### src/rtl/pipe_stage_buf.sv
// Elastic pipeline-stage buffer: a main entry plus an optional skid entry, with
// valid/ready handshaking on both sides, freeze (hold), flush (discard) and a
// saturating back-pressure cycle counter for hazard-unit debug.
module pipe_stage_buf #(
  parameter int unsigned DATA_W = 64,
  parameter int unsigned SKID   = 1,
  parameter int unsigned CNT_W  = 16
) (
  input  logic              clk_i,
  input  logic              rst_i,
  input  logic              flush_i,
  input  logic              freeze_i,
  input  logic              in_valid_i,
  output logic              in_ready_o,
  input  logic [DATA_W-1:0] in_data_i,
  output logic              out_valid_o,
  input  logic              out_ready_i,
  output logic [DATA_W-1:0] out_data_o,
  output logic [1:0]        occupancy_o,
  output logic [CNT_W-1:0]  stall_cnt_o
);

  localparam bit UseSkid = (SKID != 0);

  typedef enum logic [1:0] {
    StEmpty = 2'd0,
    StOne   = 2'd1,
    StTwo   = 2'd2
  } state_e;

  state_e             state_q, state_d;
  logic [DATA_W-1:0]  main_q, main_d;
  logic [DATA_W-1:0]  skid_q, skid_d;
  logic [CNT_W-1:0]   stall_cnt_q, stall_cnt_d;

  logic accept;
  logic fire;

  // Output side: present the main entry unless held by freeze or being flushed.
  always_comb begin
    out_valid_o = (state_q != StEmpty) && !freeze_i && !flush_i;
    out_data_o  = main_q;
  end

  // Input side: with a skid entry, ready depends only on registered state and
  // freeze/flush; without it, a full stage can only take data as it drains.
  always_comb begin
    in_ready_o = 1'b0;
    if (!rst_i && !flush_i && !freeze_i) begin
      if (UseSkid) begin
        in_ready_o = (state_q != StTwo);
      end else begin
        in_ready_o = (state_q == StEmpty) || out_ready_i;
      end
    end
  end

  assign accept = in_valid_i && in_ready_o;
  assign fire   = out_valid_o && out_ready_i;

  // Occupancy mirrors the state.
  always_comb begin
    occupancy_o = 2'd0;
    unique case (state_q)
      StEmpty: occupancy_o = 2'd0;
      StOne:   occupancy_o = 2'd1;
      StTwo:   occupancy_o = 2'd2;
      default: occupancy_o = 2'd0;
    endcase
  end

  // Next-state and entry data; entries are zeroed as soon as they are vacated.
  always_comb begin
    state_d = state_q;
    main_d  = main_q;
    skid_d  = skid_q;

    if (flush_i) begin
      state_d = StEmpty;
      main_d  = '0;
      skid_d  = '0;
    end else if (!freeze_i) begin
      unique case (state_q)
        StEmpty: begin
          if (accept) begin
            state_d = StOne;
            main_d  = in_data_i;
          end
        end
        StOne: begin
          if (accept && fire) begin
            main_d = in_data_i;
          end else if (accept && !fire) begin
            // Only reachable with a skid entry; without one in_ready implies fire.
            if (UseSkid) begin
              state_d = StTwo;
              skid_d  = in_data_i;
            end
          end else if (fire) begin
            state_d = StEmpty;
            main_d  = '0;
          end
        end
        StTwo: begin
          if (fire) begin
            state_d = StOne;
            main_d  = skid_q;
            skid_d  = '0;
          end
        end
        default: begin
          state_d = StEmpty;
          main_d  = '0;
          skid_d  = '0;
        end
      endcase
    end
  end

  // Count cycles where data is presented but not taken; saturate, never wrap.
  always_comb begin
    stall_cnt_d = stall_cnt_q;
    if (out_valid_o && !out_ready_i && (stall_cnt_q != {CNT_W{1'b1}})) begin
      stall_cnt_d = stall_cnt_q + CNT_W'(1);
    end
  end

  assign stall_cnt_o = stall_cnt_q;

  // State, entries and counter registers.
  always_ff @(posedge clk_i or posedge rst_i) begin
    if (rst_i) begin
      state_q     <= StEmpty;
      main_q      <= '0;
      skid_q      <= '0;
      stall_cnt_q <= '0;
    end else begin
      state_q     <= state_d;
      main_q      <= main_d;
      skid_q      <= skid_d;
      stall_cnt_q <= stall_cnt_d;
    end
  end

endmodule

### config.mk
export PLATFORM = ihp-sg13g2
export DESIGN_NAME = pipe_stage_buf
export DESIGN_NICKNAME = d
export VERILOG_FILES = /design/src/rtl/pipe_stage_buf.sv
export SDC_FILE = /design/constraint.sdc
export NUM_CORES = 1
export LEC_CHECK = 0
export BUFFER_PORTS_ARGS = -buffer_cell sg13g2_buf_2
export CAP_MARGIN = 0
export CORE_MARGIN = 18
export CORE_UTILIZATION = 31
export CTS_BUF_LIST = sg13g2_buf_4 sg13g2_buf_8
export DETAILED_ROUTE_END_ITERATION = 6
export GPL_ROUTABILITY_DRIVEN = 0
export SLEW_MARGIN = 40
export SYNTH_ARGS = -nofsm -noshare
export SYNTH_HDL_FRONTEND = slang
export SYNTH_SLANG_ARGS = --single-unit
### constraint.sdc
create_clock -name clk_i -period 4.1 [get_ports clk_i]
set_input_delay 0.205 -clock clk_i [delete_from_list [all_inputs] [get_ports clk_i]]
set_output_delay 0.205 -clock clk_i [all_outputs]
set_load 0.005 [all_outputs]
==> metrics.yaml, run 1 <==
run_status: "finished with violations"
violations: "max-fanout violations"
crit_end: "out_data_o[34]"
cts_sinks: 146
firstDrtPassIters: 4
startpoint: "state_q[1]"
io_pins: 154
clockBufferDepth: 3
final_layout_size_suffix_gt1_share_pct: 26.5
synth_top_area_share_pct: 50.2
wl_per_cell_um: 31.4
hold_viol_final: 0
cp.arrival_ns: 2.20
grt_pass1_vias: 6893
yosys_warnings: 1
antenna_cells: 0
r2r_start: "state_q[1]"
setup_viol: 0
netlist_top_cells_area: "dfrbpq_1, nand2_1, a221oi_1"
fin_crit_ns: 2.03
dpl.cell_count: 967
dp_hpwl_mm: 25.2
syn_to_final_growth_pct: 14.6
h-tree-depth: 5
critPathMostFrequentCell: "buf_1"
drv_fanout: 1
dieHeight_um: 250
period_share_pct: 49.6
crit_slowest_cell: "buf_1"
post-route-drc-count: 0
max-cap-violations: 0
die-area_um2: 62700
fillers: 2921
cp_max_fo: 8
dpl_cell_area_um2: 15100
core_um2: 45300
clk_pin_slew_ns: 0.03
cts_buffers: 49
antenna_found_initial: 0
tap_cells: 0
cts_tree: "built"
final_antenna_net_count: 0
layout.nets: 1088
ir_drop_v: 0.00371
clkPwrFrac_pct: 37.1
p_leak_nw: 1900
path_cells: "buf_1 > nand2b_2 > inv_1 > nor4_2 > or3_2 > buf_1 > buf_1 > buf_1 > a21oi_2"
cp.depth: 9
cp-end-kind: "register"
grt_pass1_wl_mm: 49.4
intPower_mw: 3.01
cp.required_ns: 4.27
fin_skew_ns: 0.00654
cts_setup_buffers: 0
port_buffers: 153
hold_slack_ns: 0.0748
postCtsHoldBufs: 0
ys_seq_area_share_pct: 50.2
avgSynthCellArea_um2: 18.5
clock_latency_ns: 0.30
p_per_area_nw_per_um2: 225
stdcell_count: 1030
cpPeakStageDelay_ns: 0.28
worst_pin_slew_ns: 0.456
syn_area_um2: 14200
switchingPower_mw: 0.660
cp_top_family: "buffers and inverters"
start_util_pct: 31.4
synth_top_area_cell: "dfrbpq_1"
path_buf_inv: 5
vias: 6557
first_iter_violations: 420
setup.worst_path.start_class: "register"
reg2reg_setup_slack_ns: 2.07
synth_flop_cell: "dfrbpq_1"
grt_max_degree: 17
rsz0062_at_grt: "false"
reg2reg_to: "out_data_o[34]"
hold_class: "input pin to register"
die_w_um: 250
post-route-cell-area_um2: 16300
cts_resized: 0
synth.ff_latch_count: 146
fmax_mhz: 492
drv_slew: 0
criticalPathCategory: "register to register"
yosys.cell_types.count: 34
swShare_pct: 18.0
pwr-share-seq_pct: 55.5
drt_wl_total_mm: 32.3
reg2reg_depth: 9
netlist_instances: 768
tns_ns: 0
max_slew_margin_pct: 81.8
pwr-share-comb_pct: 7.4
viasPerCell: 6.37
rows: 56
synthesis.nets: 838
grt_overflow_total: 0
track_usage_pct: 6.80
root_buffer: "buf_8"
## cell families (layout without fill, tap and decap cells)
kind of cell,count (synthesis),count (layout),share of synthesized area [%]
AO/OA/AOI/OAI,209,209,18.2
XOR/XNOR,8,8,0.816
multiplexers,3,3,0.382
AND/OR/NAND/NOR,311,311,19.8
buffers and inverters,91,353,10.6
flip-flops,146,146,50.2
## metrics by stage
step / total power, mW / utilization [%] / setup slack (ns)
floorplan: 2.21 / - / 1.20
global placement: 2.33 / 33.3 / 2.02
detailed placement: 2.33 / 33.3 / 1.97
CTS: 3.69 / 36.0 / 2.06
global route: 3.79 / 36.0 / 1.90
finish: 3.67 / 36.0 / 2.07
## power by group through the flow
stage	clock (mW)	combinational, mW	sequential (mW)
floorplan	0	0.156	2.06
global placement	0	0.272	2.05
detailed placement	0	0.276	2.05
CTS	1.38	0.277	2.04
global route	1.45	0.303	2.04
finish	1.36	0.271	2.04
## worst min path at each step
stage | end | slack, ns | depth (start not counted) | start
final | skid_q[45] | 0.07 | 3 | in_data_i[45]
after CTS | skid_q[45] | 0.05 | 3 | in_data_i[45]
after global routing | skid_q[51] | 0.04 | 3 | in_data_i[51]
after floorplan | skid_q[0] | 0.27 | 2 | skid_q[0]
after global placement | stall_cnt_o[11] | 0.28 | 1 | stall_cnt_o[11]
after detailed placement | stall_cnt_o[11] | 0.28 | 1 | stall_cnt_o[11]
## per-layer routing
metal   part of all wire (%)  vias up  wire length [µm]  global-route usage (%)
Metal1                     -     3406                 -                       -
Metal2                    54     3061             17400                    16.8
Metal3                    44       88             14300                    11.0
Metal4                   1.6        2               517                       0
Metal5                 0.037        -                12                       0
## flip-flops by register name, summed over array words and instances (netlist names)
name / count
skid_q: 64
state_q: 2
stall_cnt_o: 16
out_data_o: 64
## layout by cell type (no fill, tap or decap), types with 2 or more instances in the layout
| master | count |
|---|---|
| and2_1 | 67 |
| buf_8 | 49 |
| xor2_1 | 4 |
| dfrbpq_1 | 146 |
| nor4_1 | 65 |
| a22oi_1 | 3 |
| nor4_2 | 7 |
| nand4_1 | 4 |
| and4_1 | 2 |
| nor2_1 | 9 |
| nand3_1 | 3 |
| a21oi_1 | 12 |
| or2_1 | 2 |
| nand2b_1 | 2 |
| xnor2_1 | 4 |
| a221oi_1 | 65 |
| nor2b_1 | 2 |
| nor3_1 | 7 |
| mux2_1 | 3 |
| buf_1 | 123 |
| buf_2 | 153 |
| a21oi_2 | 60 |
| o21ai_1 | 68 |
| nand2_1 | 135 |
| inv_1 | 28 |
## worst register-to-register path, stage delays in order (launching register included)
cell and delay [ns]:
dfrbpq_1 0.20, buf_1 0.17, nand2b_2 0.15, inv_1 0.08
nor4_2 0.24, or3_2 0.23, buf_1 0.20, buf_1 0.26
buf_1 0.28, a21oi_2 0.10
## area by class of cell
| type | instances | area (µm²) | area share (%) |
|---|---|---|---|
| Clock inverter | 14 | 76.2 | 0.467 |
| Sequential cell | 146 | 7150 | 43.8 |
| Timing Repair Buffer | 276 | 2280 | 14.0 |
| Inverter | 14 | 76.2 | 0.467 |
| Clock buffer | 49 | 1160 | 7.08 |
| Multi-Input combinational cell | 531 | 5570 | 34.2 |
## synth_stat cells (all sizes together) (4+ instances only)
cell / instances
nand2: 135
dfrbpq: 146
o21ai: 68
and2: 67
inv: 14
buf: 77
nand4: 4
xor2: 4
nor2: 9
xnor2: 4
a21oi: 72
nor3: 8
nor4: 72
a221oi: 65
Power figures use the tool's default switching activity.
==> run 2: changes to the inputs <==
==> constraint.sdc (replaced) <==
create_clock -name clk_i -period 2 [get_ports clk_i]
set_input_delay 0.1 -clock clk_i [delete_from_list [all_inputs] [get_ports clk_i]]
set_output_delay 0.1 -clock clk_i [all_outputs]
set_load 0.005 [all_outputs]
==> run 2 against run 1 <==
The flow still finishes with violations (max-fanout violations); cell area is 7.2% higher; final cell count is 7.3% higher; setup slack worse by 1.6 ns; sequential power is 100% higher; power is 110% higher; clock skew is 0.0020 ns lower; via count is 3.9% higher; sequential share of layout area is 2.9 points lower.
==> metrics.yaml, run 2 (synthesized netlist as in run 1, its figures left out) <==
grt_max_degree: 17
hold_end: "state_q[1]"
wl_per_cell_um: 29.3
run_status: "finished with violations"
die_w_um: 250
io_pins: 154
setup_viol: 0
rows: 56
dieHeight_um: 250
root_buffer: "buf_8"
hold_slack_ns: 0.0521
hold_class: "input pin to register"
drt_wl_total_mm: 32.4
start_util_pct: 31.4
worstHoldPathCells: 4
final_common_cell: "buf_2"
firstDrtPassIters: 4
cts_buffers: 49
cp.required_ns: 2.17
reg2reg_depth: 8
post-route-cell-area_um2: 17500
max_slew_margin_pct: 86.6
rsz0062_at_grt: "false"
tns_ns: 0
track_usage_pct: 6.91
final_layout_size_suffix_gt1_share_pct: 25.6
fin_skew_ns: 0.00458
layout.nets: 1163
post-route-drc-count: 0
cts_tree: "built"
drv_slew: 0
p_per_area_nw_per_um2: 434
cts_setup_buffers: 0
r2r_start: "state_q[1]"
antenna_cells: 0
final_antenna_net_count: 0
antenna_found_initial: 0
vias: 6813
drv_fanout: 1
port_buffers: 153
hold_viol_final: 0
viasPerCell: 6.17
clock_latency_ns: 0.30
criticalPathCategory: "register to register"
die-area_um2: 62700
period_share_pct: 78.9
dpl_cell_area_um2: 15200
cp-end-kind: "register"
setup.worst_path.start_class: "register"
final_cell_mix: "buf_2, dfrbpq_1, nand2_1"
cp_max_fo: 8
tap_cells: 0
core_um2: 45300
grt_pass1_vias: 7206
grt_overflow_total: 0
worst_pin_slew_ns: 0.337
syn_to_final_growth_pct: 22.8
clockBufferDepth: 3
first_iter_violations: 297
fin_crit_ns: 1.58
grt_pass1_wl_mm: 50.5
p_leak_nw: 1860
dp_hpwl_mm: 25.1
reg2reg_setup_slack_ns: 0.42
fillers: 2803
max-cap-violations: 0
reg2reg_to: "out_data_o[13]"
clk_pin_slew_ns: 0.03
h-tree-depth: 5
fmax_mhz: 634
ir_drop_v: 0.00496
violations: "max-fanout violations"
cp.arrival_ns: 1.75
worstHoldStart: "rst_i"
cts_sinks: 146
run 2: area by class of cell:
type | count | area [µm²] | share of cell area [%]
clock buffers | 49 | 1160 | 6.61
clock inverters | 14 | 76.2 | 0.436
inverters | 14 | 78.0 | 0.446
multi-input cells | 531 | 5570 | 31.9
flip-flops and latches | 146 | 7150 | 40.9
repair buffers | 351 | 3450 | 19.7
run 2: what timing repair did:
| action | 4_1_cts | 5_1_grt |
|---|---|---|
| hold buffers | 65 | 0 |
| hold endpoints to repair | 65 | 0 |
| resized for setup | 0 | 0 |
| setup endpoints to repair | 0 | 0 |
run 2: worst max path at each step:
stage               slack, ns        endpoint   startpoint
global route             0.25  out_data_o[13]   state_q[1]
global placement         0.46      skid_q[55]  out_ready_i
finish                   0.42  out_data_o[13]   state_q[1]
CTS                      0.40  out_data_o[20]   state_q[1]
detailed placement       0.42  out_data_o[20]   state_q[1]
floorplan                0.42   out_data_o[0]        rst_i
run 2: report_power, final:
group	internal, mW	switching [mW]
sequential	4.11	0.0667
clock	1.81	0.964
combinational	0.316	0.319
run 2: per-stage QoR:
step	util (%)	cells	worst slack [ns]	total power, mW
final	38.6	1105	0.422	7.59
after global routing	38.6	1105	0.248	7.85
after CTS	38.6	1105	0.400	7.63
after detailed placement	33.5	977	0.419	4.77
after global placement	33.5	977	0.464	4.77
after floorplan	-	768	0.421	4.52
run 2: worst max-delay path, stage by stage (launching register included):
cell and delay, ns:
dfrbpq_1 0.22, buf_1 0.14, o21ai_1 0.11, a21oi_1 0.17
buf_1 0.17, buf_1 0.18, buf_1 0.18, nor4_1 0.23
a21oi_2 0.05
run 2: per-layer routing:
layer,global-route usage (%),vias to the layer above,wire length (µm)
Metal1,-,3563,-
Metal2,17.3,3125,17800
Metal3,10.9,125,14100
Metal4,0.0416,0,507
Metal5,0,-,0
==> run 3: changes to the inputs <==
--- a/config.mk
+++ b/config.mk
@@ -5,6 +5,7 @@
 export SDC_FILE = /design/constraint.sdc
 export NUM_CORES = 1
 export LEC_CHECK = 0
+export ABC_AREA = 1
 export BUFFER_PORTS_ARGS = -buffer_cell sg13g2_buf_2
 export CAP_MARGIN = 0
 export CORE_MARGIN = 18
==> constraint.sdc (replaced) <==
create_clock -name clk_i -period 1.58 [get_ports clk_i]
set_input_delay 0.079 -clock clk_i [delete_from_list [all_inputs] [get_ports clk_i]]
set_output_delay 0.079 -clock clk_i [all_outputs]
set_load 0.005 [all_outputs]
==> run 3 against run 2 <==
Largest cell class unchanged; combinational power grew to 5.4 times the previous value; worst hold slack improved by 0.010 ns; clock power rose by 27%; critical path depth increased by 3; sequential share of layout area grew 1.4 points; clock skew grew 0.0011 ns; final cell count increased by 1.2%; utilization rose by 2.9 points; synthesized area shrank 10%; setup slack lost 0.33 ns; the run still ends with max-fanout violations unresolved.
==> metrics.yaml, run 3 <==
h-tree-depth: 5
ir_drop_v: 0.0206
stdcell_count: 1118
cp.required_ns: 1.75
tns_ns: 0
setup.worst_path.start_class: "register"
die_w_um: 239
hold_viol_final: 0
max_slew_margin_pct: 87.7
run_status: "finished with violations"
drv_fanout: 1
final_antenna_net_count: 0
synth_comb_area_leader: "simple AND/OR/NAND/NOR gates"
synth_top_area_cell: "dfrbpq_1"
drt_wl_total_mm: 29.0
wl_per_cell_um: 26.0
synth_commonest_cells: "dfrbpq_1, nand3_1, a21oi_1"
dieHeight_um: 239
cp_max_fo: 8
p_total_mw: 14.8
antenna_found_initial: 0
synth_flop_cell: "dfrbpq_1"
p_per_area_nw_per_um2: 873
layout.nets: 1176
yosys.cell_types.count: 26
crit_slowest_cell: "dfrbpq_1"
synth_compound_area_share_pct: 15.1
synthXorXnorAreaFrac_pct: 1.36
hold_class: "input pin to register"
fillers: 2521
io_pins: 154
hold_slack_ns: 0.0623
core_um2: 40700
switchingPower_mw: 3.67
drv_slew: 0
clockBufferDepth: 3
max-cap-violations: 0
final_layout_size_suffix_gt1_share_pct: 23.8
grt_pass1_wl_mm: 45.7
final_cell_mix: "buf_2, dfrbpq_1, nand3_1"
dpl.cell_count: 988
fin_skew_ns: 0.00567
cts_tree: "built"
dp_hpwl_mm: 21.7
first_iter_violations: 442
intPower_mw: 11.1
violations: "max-fanout violations"
rows: 53
yosys.area_share.simple_pct: 17.0
worst_pin_slew_ns: 0.308
reg2reg_depth: 11
ys_seq_area_share_pct: 55.8
cts_sinks: 146
track_usage_pct: 6.78
start_util_pct: 31.5
syn_to_final_growth_pct: 31.8
grt_max_degree: 17
firstDrtPassIters: 4
antenna_cells: 0
vias: 6486
yosys_warnings: 1
port_buffers: 153
clk_pin_slew_ns: 0.03
synthesis.nets: 825
synth.area.mux_share_pct: 0.142
reg2reg_setup_slack_ns: 0.09
clock_latency_ns: 0.30
criticalPathCategory: "register to register"
cp.arrival_ns: 1.67
syn_area_um2: 12800
avgSynthCellArea_um2: 17.0
synth_top_area_share_pct: 55.8
cpPeakStageDelay_ns: 0.21
setup_viol: 0
root_buffer: "buf_8"
swShare_pct: 24.9
post-route-drc-count: 0
fin_crit_ns: 1.49
tap_cells: 0
pwr-share-comb_pct: 23.2
synth_most_common_cell: "dfrbpq_1"
path_cells: "inv_1 > nor2_1 > nor3_2 > nand2_2 > a21o_1 > or2_1 > buf_8 > buf_2 > buf_1 > a21oi_1 > a22oi_1"
p_leak_nw: 1600
cp-end-kind: "register"
pwr-share-seq_pct: 52.9
final_common_cell: "buf_2"
die-area_um2: 57300
grt_pass1_vias: 6948
synth.ff_latch_count: 146
cts_buffers: 49
clkPwrFrac_pct: 23.9
rsz0062_at_grt: "true"
viasPerCell: 5.80
fmax_mhz: 671
worstHoldPathCells: 3
netlist_instances: 755
grt_overflow_total: 0
period_share_pct: 94.3
netlist_top_cells_area: "dfrbpq_1, nand3_1, a21oi_1"
[run 3: cell count changes in the layout (fill, tap and decap cells not counted), moves of 66 or more]
| cell | change |
|---|---|
| nand2_1 | -124 |
| nor2_1 | +66 |
| nand3_1 | +134 |
| a21oi_1 | +120 |
[run 3: cell type report]
class | count | area, µm² | share of cell area [%]
clock buffers | 49 | 1160 | 6.84
clock inverters | 14 | 76.2 | 0.451
inverters | 80 | 439 | 2.60
multi-input cells | 464 | 4340 | 25.7
flip-flops and latches | 146 | 7150 | 42.3
repair buffers | 365 | 3730 | 22.1
[run 3: per-stage QoR]
| stage | setup slack (ns) | utilization (%) | area, µm² |
|---|---|---|---|
| floorplan | 0.0222 | - | 12800 |
| global placement | 0.118 | 35.7 | 14500 |
| detailed placement | 0.0693 | 35.7 | 14500 |
| finish | 0.0899 | 41.5 | 16900 |
| global route | -0.0282 | 41.5 | 16900 |
| CTS | 0.0105 | 41.3 | 16800 |
[run 3: logic make-up after synthesis]
group           Yosys count
compound gates          200
xor+xnor                 12
simple gates            251
flops                   146
mux                       1
buf+inv                 145
[run 3: final timing paths]
| check | startpoint | to |
|---|---|---|
| max reg2reg | state_q[1] | out_data_o[55] |
| min reg2reg | stall_cnt_o[3] | stall_cnt_o[3] |
| min | flush_i | state_q[0] |
| max | state_q[1] | out_data_o[55] |
| max in group asynchronous | rst_i | skid_q[50] |
| min in group asynchronous | rst_i | state_q[0] |
[run 3: repair_timing]
item	CTS	global route
setup buffers	0	2
gates resized for setup	0	15
hold buffers	65	0
hold endpoints to repair	129	0
setup endpoints to repair	0	111
[run 3: metal layers]
metal,vias up,routed length [µm],share of wire [%],global-route usage [%]
Metal1,3441,-,-,-
Metal4,0,573,2.0,0.0687
Metal2,2937,15000,52,16.2
Metal5,-,0,0,0
Metal3,108,13400,46,11.4
[run 3: power by group through the flow]
stage	sequential, mW	combinational, mW	clock (mW)
floorplan	7.72	2.11	0
global placement	7.82	3.25	0
detailed placement	7.83	3.29	0
CTS	7.81	3.41	3.58
global route	7.94	3.85	3.76
finish	7.80	3.42	3.53
[run 3: worst max-delay path: cells and delay by family (launching register included)]
kind,cells,cell delay (ns)
flops,1,0.21
buf+inv,4,0.42
simple gates,4,0.45
compound gates,3,0.29
